$ cat src/rtl/dds_pkg.sv
// ============================================================================
//  Module      : dds_pkg
//  Description : Shared definitions for the DDS generator / frequency meter
//                pair: phase accumulator width and the meter state encoding.
//  Revision    : 1.0 - initial release
// ============================================================================
`default_nettype none

package dds_pkg;

    // Width of the DDS phase accumulator (and of the tuning word)
    localparam int ACC_W = 32;

    // Frequency meter state encoding (explicit 2-bit width)
    typedef enum logic [1:0] {
        S_IDLE = 2'd0,
        S_ARM  = 2'd1,
        S_GATE = 2'd2,
        S_DONE = 2'd3
    } meter_state_t;

endpackage : dds_pkg

`default_nettype wire

$ cat src/rtl/dds_freq_meter_if.sv
// ============================================================================
//  Module      : dds_freq_meter_if
//  Description : Control / result bundle of the frequency meter. The master
//                side requests measurements, the slave side (the meter)
//                returns the measured tuning word and status.
//  Revision    : 1.0 - initial release
// ============================================================================
`default_nettype none

interface dds_freq_meter_if;
    import dds_pkg::*;

    logic             start;
    logic             continuous;
    logic             busy;
    logic [ACC_W-1:0] K_meas;
    logic             K_valid;
    logic             no_signal;

    modport master (
        output start,
        output continuous,
        input  busy,
        input  K_meas,
        input  K_valid,
        input  no_signal
    );

    modport slave (
        input  start,
        input  continuous,
        output busy,
        output K_meas,
        output K_valid,
        output no_signal
    );

endinterface : dds_freq_meter_if

`default_nettype wire

$ cat src/rtl/dds_edge_sync.sv
// ============================================================================
//  Module      : dds_edge_sync
//  Description : Multi-flop synchronizer for an asynchronous square wave,
//                followed by a delay flop and a rising-edge detector.
//  Revision    : 1.0 - initial release
// ============================================================================
`default_nettype none

module dds_edge_sync #(
    parameter int SYNC_STAGES = 2
) (
    input  wire logic clk,
    input  wire logic rst,
    input  wire logic d_in,
    output logic      rise
);

    logic [SYNC_STAGES-1:0] r_sync;
    logic                   r_sync_d;

    // Synchronizer chain plus one delay flop for edge detection
    always_ff @(posedge clk) begin
        if (rst) begin
            r_sync   <= '0;
            r_sync_d <= 1'b0;
        end else begin
            r_sync   <= {r_sync[SYNC_STAGES-2:0], d_in};
            r_sync_d <= r_sync[SYNC_STAGES-1];
        end
    end

    // One-cycle pulse on each synchronized low-to-high transition
    assign rise = r_sync[SYNC_STAGES-1] & ~r_sync_d;

endmodule : dds_edge_sync

`default_nettype wire

$ cat src/rtl/dds_freq_meter.sv
// ============================================================================
//  Module      : dds_freq_meter
//  Description : Measures the frequency of an asynchronous square wave over a
//                2^GATE_LOG2-cycle gate window and reports it as the DDS
//                tuning word K = f_in * 2^32 / f_clk. The window length is a
//                power of two, so the result is a plain shift of the edge
//                count.
//  Revision    : 1.0 - initial release
// ============================================================================
`default_nettype none

module dds_freq_meter
    import dds_pkg::*;
#(
    parameter int GATE_LOG2   = 20,
    parameter int SYNC_STAGES = 2
) (
    input  wire logic          clk,
    input  wire logic          rst,
    input  wire logic          F_in,
    dds_freq_meter_if.slave    bus
);

    localparam logic [GATE_LOG2-1:0] c_cnt_max = '1;
    localparam logic [GATE_LOG2-1:0] c_cnt_one = GATE_LOG2'(1);

    meter_state_t           r_state;
    meter_state_t           w_state_next;
    logic [GATE_LOG2-1:0]   r_timer;
    logic [GATE_LOG2-1:0]   r_edges;
    logic [GATE_LOG2-1:0]   w_edges_next;
    logic [ACC_W-1:0]       r_k_meas;
    logic                   r_k_valid;
    logic                   r_no_signal;
    logic                   w_rise;
    logic                   w_clr_timer;
    logic                   w_clr_edges;
    logic                   w_count_edge;
    logic                   w_to_done;
    logic                   w_timeout;
    logic [ACC_W-1:0]       w_k_calc;

    dds_edge_sync #(
        .SYNC_STAGES (SYNC_STAGES)
    ) u_edge_sync (
        .clk  (clk),
        .rst  (rst),
        .d_in (F_in),
        .rise (w_rise)
    );

    // State register
    always_ff @(posedge clk) begin
        if (rst) begin
            r_state <= S_IDLE;
        end else begin
            r_state <= w_state_next;
        end
    end

    // Next-state decode and per-cycle control strobes
    always_comb begin
        w_state_next = r_state;
        w_clr_timer  = 1'b0;
        w_clr_edges  = 1'b0;
        w_count_edge = 1'b0;
        w_to_done    = 1'b0;
        w_timeout    = 1'b0;
        case (r_state)
            S_IDLE: begin
                if (bus.start) begin
                    w_state_next = S_ARM;
                    w_clr_timer  = 1'b1;
                end
            end
            S_ARM: begin
                // The aligning edge opens the window but is not counted
                if (w_rise) begin
                    w_state_next = S_GATE;
                    w_clr_timer  = 1'b1;
                    w_clr_edges  = 1'b1;
                end else if (r_timer == c_cnt_max) begin
                    w_state_next = S_DONE;
                    w_to_done    = 1'b1;
                    w_timeout    = 1'b1;
                end
            end
            S_GATE: begin
                // Edges on every window cycle count, the last one included
                w_count_edge = w_rise;
                if (r_timer == c_cnt_max) begin
                    w_state_next = S_DONE;
                    w_to_done    = 1'b1;
                end
            end
            S_DONE: begin
                w_clr_timer  = 1'b1;
                w_state_next = bus.continuous ? S_ARM : S_IDLE;
            end
            default: begin
                w_state_next = S_IDLE;
            end
        endcase
    end

    // Cycle timer: runs in ARM (timeout) and GATE (window), wraps at 2^GATE_LOG2
    always_ff @(posedge clk) begin
        if (rst) begin
            r_timer <= '0;
        end else if (w_clr_timer) begin
            r_timer <= '0;
        end else if (r_state == S_ARM || r_state == S_GATE) begin
            r_timer <= r_timer + c_cnt_one;
        end
    end

    // Edge count including this cycle's edge; saturates defensively
    assign w_edges_next = (w_count_edge && (r_edges != c_cnt_max))
                          ? (r_edges + c_cnt_one) : r_edges;

    // Edge counter inside the gate window
    always_ff @(posedge clk) begin
        if (rst) begin
            r_edges <= '0;
        end else if (w_clr_edges) begin
            r_edges <= '0;
        end else begin
            r_edges <= w_edges_next;
        end
    end

    // Window is 2^GATE_LOG2 cycles, so K = E << (32 - GATE_LOG2)
    assign w_k_calc = {w_edges_next, {(ACC_W-GATE_LOG2){1'b0}}};

    // Result registers, loaded on the transition into DONE
    always_ff @(posedge clk) begin
        if (rst) begin
            r_k_meas    <= '0;
            r_no_signal <= 1'b0;
            r_k_valid   <= 1'b0;
        end else begin
            r_k_valid <= w_to_done;
            if (w_to_done) begin
                r_k_meas    <= w_timeout ? '0 : w_k_calc;
                r_no_signal <= w_timeout;
            end
        end
    end

    assign bus.busy      = (r_state != S_IDLE);
    assign bus.K_meas    = r_k_meas;
    assign bus.K_valid   = r_k_valid;
    assign bus.no_signal = r_no_signal;

endmodule : dds_freq_meter

`default_nettype wire

$ cat src/flat_wrapper.sv
// flat-port wrapper written by rule: the top's interface ports become plain ports
module dds_freq_meter_flat import dds_pkg::*;
#(
    parameter int GATE_LOG2   = 20,
    parameter int SYNC_STAGES = 2
)
  (clk, rst, F_in, bus_start, bus_continuous, bus_busy, bus_K_meas, bus_K_valid, bus_no_signal);
  dds_freq_meter_if bus_i ();
  input  wire logic clk;
  input  wire logic rst;
  input  wire logic F_in;
  input wire logic [$bits(bus_i.start)-1:0] bus_start;
  input wire logic [$bits(bus_i.continuous)-1:0] bus_continuous;
  output wire logic [$bits(bus_i.busy)-1:0] bus_busy;
  output wire logic [$bits(bus_i.K_meas)-1:0] bus_K_meas;
  output wire logic [$bits(bus_i.K_valid)-1:0] bus_K_valid;
  output wire logic [$bits(bus_i.no_signal)-1:0] bus_no_signal;
  assign bus_i.start = bus_start;
  assign bus_i.continuous = bus_continuous;
  assign bus_busy = bus_i.busy;
  assign bus_K_meas = bus_i.K_meas;
  assign bus_K_valid = bus_i.K_valid;
  assign bus_no_signal = bus_i.no_signal;
  dds_freq_meter #(.GATE_LOG2(GATE_LOG2), .SYNC_STAGES(SYNC_STAGES)) u_core (.clk(clk), .rst(rst), .F_in(F_in), .bus(bus_i));
endmodule
$ cat config.mk
export PLATFORM = ihp-sg13g2
export DESIGN_NAME = dds_freq_meter_flat
export DESIGN_NICKNAME = d
export VERILOG_FILES = /design/src/rtl/dds_pkg.sv /design/src/rtl/dds_freq_meter_if.sv /design/src/rtl/dds_edge_sync.sv /design/src/rtl/dds_freq_meter.sv /design/src/flat_wrapper.sv
export SDC_FILE = /design/constraint.sdc
export NUM_CORES = 1
export LEC_CHECK = 0
export ABC_AREA = 1
export CAP_MARGIN = 20
export CORE_UTILIZATION = 50
export CTS_CLUSTER_SIZE = 6
export DETAILED_ROUTE_END_ITERATION = 12
export DONT_BUFFER_PORTS = 1
export PLACE_DENSITY = 0.68
export SYNTH_ARGS = -nofsm -noshare
export SYNTH_HDL_FRONTEND = slang
export SYNTH_SLANG_ARGS = --single-unit
export TNS_END_PERCENT = 10
$ cat constraint.sdc
create_clock -name clk -period 4.43 [get_ports clk]
set_clock_uncertainty 0.1 [all_clocks]
set_input_delay 0.2215 -clock clk [delete_from_list [all_inputs] [get_ports clk]]
set_output_delay 0.2215 -clock clk [all_outputs]
set_load 0.1 [all_outputs]
==> run metrics, run 1 <==
status finished with violations; failing checks fanout limit; fin crit period 1.85 ns; Pleak around 0.3 uW; Mapped Cells 365; Metal3 Routed Length 3200 um; Synthesis Warnings 1; first-pass GRT wire length around 14,000 um; vias in the first global route about 2,400; Primary FF master, synth dfrbpq_1; top routing layer used Metal4; Synth cell types 28; Finished Layout Cells 464; Setup crit end kind register; WHS around 0.036 ns; I/O pin cnt 40; CTS tree built; RSZ-0062 raised after global routing no; Arr. time, crit path 1.96 ns; Total Routing Usage GR 0.0610; Row Count 28; Max-slew headroom 0.758; Setup-failing EPs final 0; Max-Cap Viols 0; #FFs+latches synth 67; grt total ovfl 0; Layout area overhead 16.8%; Resized cells post-CTS 0; via count approximately 2,300; Mapped Area 5830 um^2; initial antenna violation count 0; Post-CTS Setup Inserts 0; pin count of the biggest net entering global routing 17; worst-skew pair later-pin latency 0.33 ns; Req. time, crit path 4.54 ns; Routed WL a little over 8000 um; Reg power frac 0.623; Initial DRC Count 113; Starting Density 0.512; internal power 1110 uW; share of layout cells above drive strength 1 0.0733; maximum clock rate approximately 0.54 GHz; number of H-tree levels 4; period utilisation layout 0.417; max-fanout violation count 1; clock buffer depth 2; drt pass-1 iters 6; Placed Cells incl. Taps 430; Die H 143 um; Final Hold Viols 0; slew at the pin with the worst max-slew slack 0.608 ns; total clock buffers created by CTS 17; Final #Nets 458; clock share of power 0.341; number of diodes 0; Filler cells 632; Setup TNS 0 ns; CP Max Fanout 6; DRC 0; tap cells 0; area of the core 11,400 um^2; Syn Area/Cell 16.0 um^2; die area 20,400 um^2; worst min path class in2reg; gpl congestion 0.453; Combinational Power Share 0.037; clk slew on worst S/H paths 0.03 ns; Placement Setup Slack 2.63 ns; CTS sink count 67; sw frac 0.161; PortBufs 0; Routed WL per cell 17.8 um; DR vias/cell between 4 and 5; Finished Core Util 0.598; Slew Limit Fails 0; setup ws final 2.58 ns; wl on Metal2 between 4000 and 5000 um; VDD IR-drop max 1540 uV; clk root buf buf_4; post-DP HPWL roughly 6400 um; crit start category register; Die W 143 um; post-route ant nets 0; Switch Pwr 212 uW; kind of critical path reg2reg; Metal4 WL about 76 um; sequential element share of the synthesized area 0.563; pwr dens roughly 190 nW/um^2; hold buffers post-CTS 4
[critical path: stages (launching register included)]
cell and delay, ns:
dfrbpq_1 0.20, nand2_2 0.07, nor3_1 0.13, nand2_1 0.12
inv_1 0.08, nand2_1 0.07, nor2_1 0.21, inv_1 0.17
a221oi_1 0.16, dlygate4sd3_1 0.41
[power groups by stage]
stage	registers, uW	clock network, uW	logic [uW]
4_1_cts	822	464	47.1
3_3_place_gp	831	0	43.9
6_report	823	450	48.3
5_1_grt	822	493	52.4
3_5_place_dp	831	0	44.1
2_1_floorplan	831	0	42.2
[layer usage]
metal,track usage,vias to the layer above
Metal3,0.0869,22
Metal4,0,0
Metal5,0,-
Metal1,-,1310
Metal2,0.167,933
[synth_stat cells, types with 7 or more instances]
| cell | n | area (um^2) |
|---|---|---|
| nor2_2 | 7 | 76.2 |
| xnor2_1 | 13 | 189 |
| nand2_1 | 29 | 210 |
| nor3_1 | 40 | 363 |
| buf_1 | 19 | 138 |
| dfrbpq_1 | 67 | 3280 |
| a21oi_1 | 9 | 81.6 |
| nand3_1 | 7 | 63.5 |
| nor2b_1 | 10 | 90.7 |
| inv_1 | 33 | 180 |
| and2_1 | 24 | 218 |
| nor2_1 | 73 | 530 |
[cells by family after synthesis]
kind of cell    count (synthesis)  synth area share
xor+xnor                       17            0.0424
buf+inv                        56            0.0635
simple gates                  210             0.306
compound gates                 13            0.0218
other cells                     2           0.00249
flops                          67             0.563
[registers in the layout, summed over array words and instances, names as in the netlist]
register / count
u_core.bus.K_meas: 20
u_core.r_edges: 20
u_core.r_timer: 20
u_core.r_state: 2
u_core.u_edge_sync.r_sync: 2
u_core.bus.K_valid: 1
u_core.bus.no_signal: 1
u_core.u_edge_sync.r_sync_d: 1
[cell usage in the layout, fill, tap and decap left out, types with 4 or more instances in the layout]
master / netlist / routed
a21oi_1: 9 / 9
and2_1: 24 / 24
buf_1: 19 / 10
buf_8: 1 / 16
dfrbpq_1: 67 / 67
dlygate4sd3_1: 0 / 4
inv_1: 33 / 46
nand2_1: 29 / 29
nand2b_1: 5 / 5
nand3_1: 7 / 7
nand4_1: 5 / 5
nor2_1: 73 / 73
nor2_2: 7 / 7
nor2b_1: 10 / 10
nor3_1: 40 / 40
nor3_2: 4 / 4
tiehi: 1 / 67
tielo: 1 / 12
xnor2_1: 13 / 13
xor2_1: 4 / 4
[stage by stage]
stage          instance area, um^2  power, uW
2_1_floorplan                 6380        873
3_3_place_gp                  6280        875
3_5_place_dp                  6280        875
4_1_cts                       6810       1330
5_1_grt                       6810       1370
6_report                      6810       1320
[path summary, 6_finish.rpt]
kind | start | to | slack [ns] | cells past startpoint
min reg2reg | u_core.u_edge_sync.r_sync[0] | u_core.u_edge_sync.r_sync[1] | 0.17 | 1
min | rst | u_core.r_edges[14] | 0.04 | 2
max | u_core.r_timer[1] | u_core.r_state[0] | 2.58 | 9
max reg2reg | u_core.r_timer[1] | u_core.r_state[0] | 2.58 | 9
[area by class of cell]
class	instances	area (um^2)	share of cell area
clock buffer	17	392	0.0576
clock inverter	13	70.8	0.0104
inverter	34	191	0.0280
multi-input combinational	240	2160	0.317
sequential	67	3280	0.482
tie	79	573	0.0842
timing repair buffer	14	138	0.0203
Power figures use the tool's default switching activity.
==> run 2: changes to the inputs <==
Clock period 4.43 ns to 1.95 ns, I/O delays scaled along.
==> run metrics, run 2 (synthesized netlist as in run 1, its figures left out) <==
Req. time, crit path 2.07 ns (-2.47 ns); PnR Total Power 3020 uW (+130%); R2R setup slack 0.18 ns (-2.40 ns); Die H 143 um (unchanged); worst-case reg-to-reg path depth 14 (+5); Placed Cells incl. Taps 435 (+1.2%); number of diodes 0 (unchanged); end point of the critical path u_core.r_timer[18]; Setup-failing EPs final 0 (unchanged); period utilisation layout 0.908 (+0.491); tap cells 0 (unchanged); clk slew on worst S/H paths 0.03 ns (about the same); worst min path class in2reg; maximum clock rate 0.565 GHz (+4.3%); Pleak 0.305 uW (-0.22%); commonest non-fill, non-tap cells in the layout nor2_1, dfrbpq_1, tiehi; Switch Pwr 495 uW (+130%); clk root buf buf_4; sw frac 0.164 (+0.00326); drt pass-1 iters 4 (-2); post-DP HPWL 6420 um (-0.47%); Max-Cap Viols 0 (unchanged); share of layout cells above drive strength 1 0.0763 (+0.00300); area post-placement 6320 um^2 (+0.64%); slowest stage cell, crit path dfrbpq_1; CP Max Fanout 4 (-2); failing checks fanout limit; Hold Path Origin rst; total clock buffers created by CTS 17 (unchanged); slew at the pin with the worst max-slew slack 0.587 ns (-0.0212 ns); Combinational Power Share 0.038 (about the same); CTS tree built; grt total ovfl 0 (unchanged); Setup TNS 0 ns (unchanged); Slew Limit Fails 0 (unchanged); Initial DRC Count 152 (+35%); I/O pin cnt 40 (unchanged); kind of critical path reg2reg; post-route ant nets 0 (unchanged); Arr. time, crit path 1.89 ns (-0.07 ns); most common cell after layout, fill and taps aside nor2_1; Row Count 28 (unchanged); Total Routing Usage GR 0.0631 (+0.00209); Layout area overhead 18.0%; Starting Density 0.512 (unchanged); max-fanout violation count 1 (unchanged); clock share of power 0.342 (about the same); Max-slew headroom 0.766 (+0.00845); internal power 2520 uW (+130%); DRC 0 (unchanged); Reg-to-Reg End u_core.r_timer[18]; pwr dens 439 nW/um^2 (+130%); via count 2,240 (-1.1%); CTS sink count 67 (unchanged); initial antenna violation count 0 (unchanged); critical path's most frequent cell nand2_1; status finished with violations; gpl congestion 0.453 (about the same); critical path cell sequence nand2_2 > nor3_1 > nand2_1 > nor2_2 > and2_1 > nand2_1 > nor2_2 > nand2_1 > nor2b_2 > nand3_1 > nor2_2 > nand4_1 > nand2_1 > nor2_1; Final #Nets 466 (+1.7%); Setup crit start u_core.r_timer[1]; Design Area, Final 6880 um^2 (+1.0%); Setup crit end kind register; vias in the first global route 2,371 (+0.81%); area of the core 11,400 um^2 (unchanged); Resized cells post-CTS 0 (unchanged); RSZ-0062 raised after global routing no; Routed WL per cell 17.9 um (+0.34%); first-pass GRT wire length 14,200 um (+2.5%); clock buffer depth 2 (unchanged); number of H-tree levels 4 (unchanged); DR vias/cell 4.75 (-2.8%); RR Startpoint u_core.r_timer[1]; Finished Layout Cells 472 (+1.7%); worst-skew pair later-pin latency 0.34 ns (about the same); fin crit period 1.77 ns (-0.0759 ns); Final Hold Viols 0 (unchanged); PortBufs 0 (unchanged); VDD IR-drop max 4290 uV (+180%); Routed WL 8440 um (+2.1%); Die W 143 um (unchanged); Reg power frac 0.620 (-0.003); die area 20,400 um^2 (unchanged); pin count of the biggest net entering global routing 17 (unchanged); largest stage delay on the critical path 0.21 ns (-0.20 ns); crit start category register
==> run 2: worst max-delay path: cells and delay by family (launching register included) <==
family           cells  cell delay [ns]
AND/OR/NAND/NOR     14             1.32
flip-flops           1             0.21
==> run 2: worst min path at each step <==
stage / end / cells after the start
finish: u_core.r_state[1] / 2
global route: u_core.r_state[1] / 2
CTS: u_core.u_edge_sync.r_sync[0] / 2
detailed placement: u_core.u_edge_sync.r_sync[0] / 1
global placement: u_core.u_edge_sync.r_sync[0] / 1
floorplan: u_core.u_edge_sync.r_sync[0] / 1
==> run 2: per-stage QoR <==
step	utilization	setup WS [ns]	hold WS, ns
after CTS	0.603	0.179	0.106
after floorplan	-	0.370	0.0876
final	0.604	0.180	0.103
after global placement	0.555	0.223	0.0532
after detailed placement	0.555	0.202	0.0532
after global routing	0.604	0.000534	0.0773
==> run 2: layout make-up <==
class | count | area [um^2]
Sequential cell | 67 | 3280
Timing Repair Buffer | 22 | 209
Clock buffer | 17 | 392
Tie cell | 79 | 573
Clock inverter | 13 | 70.8
Multi-Input combinational cell | 240 | 2160
Fill cell | 626 | 4500
Inverter | 34 | 191
==> run 2: power groups by stage <==
| stage | registers [uW] | clock network, uW | logic [uW] |
|---|---|---|---|
| floorplan | 1890 | 0 | 95.7 |
| global placement | 1890 | 0 | 102 |
| detailed placement | 1890 | 0 | 103 |
| CTS | 1870 | 1060 | 112 |
| global route | 1870 | 1120 | 125 |
| finish | 1870 | 1030 | 114 |
==> run 2: layer usage <==
| metal | routed length [um] | global-route usage | vias up |
|---|---|---|---|
| Metal5 | 0 | 0 | - |
| Metal4 | 59 | 0 | 0 |
| Metal3 | 3150 | 0.0867 | 10 |
| Metal2 | 5230 | 0.177 | 907 |
| Metal1 | - | - | 1323 |
==> run 2: repair_timing <==
| action | 4_1_cts | 5_1_grt |
|---|---|---|
| endpoints found under the setup margin | 0 | 1 |
| endpoints found under the hold margin | 17 | 0 |
| setup buffers | 0 | 1 |
| hold buffers | 5 | 0 |
==> run 3: changes to the inputs <==
Settings changed: CORE_MARGIN set to 20.
==> run metrics, run 3 (synthesized netlist as in run 1, its figures left out) <==
Setup TNS 0 ns (unchanged); Design Area, Final 6850 um^2 (-0.32%); Routed WL 8620 um (+2.2%); initial antenna violation count 0 (unchanged); post-route ant nets 0 (unchanged); Finished Layout Cells 470 (-0.42%); number of H-tree levels 4 (unchanged); Setup crit end kind register; worst min path class in2reg; gpl congestion 0.501 (+11%); share of layout cells above drive strength 1 0.0766 (+0.000325); CP Max Fanout 6 (+2); failing checks fanout limit; most common cell after layout, fill and taps aside nor2_1; Max-slew headroom 0.760 (-0.00594); clk slew on worst S/H paths 0.03 ns (about the same); Slew Limit Fails 0 (unchanged); PnR Total Power 3010 uW (-0.15%); drt pass-1 iters 5 (+1); VDD IR-drop max 4930 uV (+15%); pwr dens 439 nW/um^2 (+0.17%); CTS sink count 67 (unchanged); crit start category register; maximum clock rate 0.579 GHz (+2.5%); grt total ovfl 0 (unchanged); DR vias/cell 4.94 (+4.2%); Metal4 WL 97 um (+64%); DRC 0 (unchanged); Die H 148 um (+3.5%); status finished with violations; Initial DRC Count 94 (-38%); slew at the pin with the worst max-slew slack 0.601 ns (+0.0149 ns); Final #Nets 464 (-0.43%); number of diodes 0 (unchanged); clk root buf buf_4; Routed WL per cell 18.3 um (+2.6%); area of the core 11,000 um^2 (-3.6%); Die W 148 um (+3.5%); Post-CTS Setup Inserts 0 (unchanged); Setup-failing EPs final 0 (unchanged); Starting Density 0.531 (+0.0190); worst-skew pair later-pin latency 0.33 ns (about the same); area post-placement 6320 um^2 (about the same); tap cells 0 (unchanged); Req. time, crit path 2.07 ns (about the same); first-pass GRT wire length 14,000 um (-1.1%); Placed Cells incl. Taps 435 (unchanged); fin crit period 1.73 ns (-0.0435 ns); Final Hold Viols 0 (unchanged); FF+latch area 3280 um^2 (unchanged); pin count of the biggest net entering global routing 17 (unchanged); via count 2,324 (+3.8%); area of the multi-input gates 2160 um^2 (+0.17%); Row Count 27 (-3.6%); Filler cells 584 (-6.7%); Pleak 0.283 uW (-7.2%); Layout area overhead 17.7%; Metal3 Routed Length 3280 um (+4.0%); Arr. time, crit path 1.84 ns (-0.05 ns); die area 21,900 um^2 (+7.1%); RSZ-0062 raised after global routing no; max-fanout violation count 1 (unchanged); vias in the first global route 2,401 (+1.3%); period utilisation layout 0.885 (-0.0223); PortBufs 0 (unchanged); total clock buffers created by CTS 17 (unchanged); commonest non-fill, non-tap cells in the layout nor2_1, dfrbpq_1, tiehi; Total Routing Usage GR 0.0582 (-0.00489); I/O pin cnt 40 (unchanged); CTS tree built; clock buffer depth 2 (unchanged); Max-Cap Viols 0 (unchanged); post-DP HPWL 6720 um (+4.7%); wl on Metal2 5250 um (+0.36%); kind of critical path reg2reg
run 3: changes by cell type in the layout (fill, tap and decap cells not counted), sizes merged:
| cell | delta |
|---|---|
| dlygate4sd3 | -1 |
| buf | -1 |
run 3: timing repair:
item	CTS	global route
gates resized for setup	0	1
endpoints found under the setup margin	0	1
endpoints found under the hold margin	23	0
hold buffers	4	0
run 3: layout make-up:
cell class | count | area share
Clock buffer | 17 | 0.0572
Clock inverter | 13 | 0.0103
Inverter | 34 | 0.0278
Multi-Input combinational cell | 240 | 0.316
Sequential cell | 67 | 0.479
Tie cell | 79 | 0.0836
Timing Repair Buffer | 20 | 0.0267
run 3: power by group:
part,switching (uW),internal (uW)
Sequential,2.55,1870
Clock,392,637
Combinational,97.5,15.7
Total,492,2520
run 3: worst paths after layout:
| kind | from | end | slack (ns) | depth (start not counted) |
|---|---|---|---|---|
| max | u_core.r_timer[0] | u_core.r_state[0] | 0.22 | 10 |
| max reg2reg | u_core.r_timer[0] | u_core.r_state[0] | 0.22 | 10 |
| min | bus_start | u_core.r_timer[3] | 0.04 | 4 |
| min reg2reg | u_core.u_edge_sync.r_sync[0] | u_core.u_edge_sync.r_sync[1] | 0.16 | 1 |
run 3: layer usage:
metal	vias to the layer above	share of wire	global-route usage
Metal2	979	0.61	0.159
Metal3	28	0.38	0.0832
Metal4	0	0.011	0
Metal5	-	0	0
Metal1	1317	-	-
run 3: critical path: stages (launching register included):
cell,delay [ns]
dfrbpq_1,0.20
nand2_2,0.07
nor3_1,0.12
nand2_1,0.11
inv_1,0.08
nand2_1,0.08
nor2_2,0.13
inv_1,0.08
buf_1,0.12
a221oi_1,0.13
dlygate4sd3_1,0.39
run 3: metrics by stage:
stage / hold slack, ns / utilization / setup slack (ns)
final: 0.0379 / 0.625 / 0.224
after global routing: 0.0504 / 0.625 / 0.0169
after CTS: 0.0256 / 0.624 / 0.0824
after detailed placement: 0.0554 / 0.576 / 0.217
after global placement: 0.0533 / 0.576 / 0.254
after floorplan: 0.0876 / - / 0.370
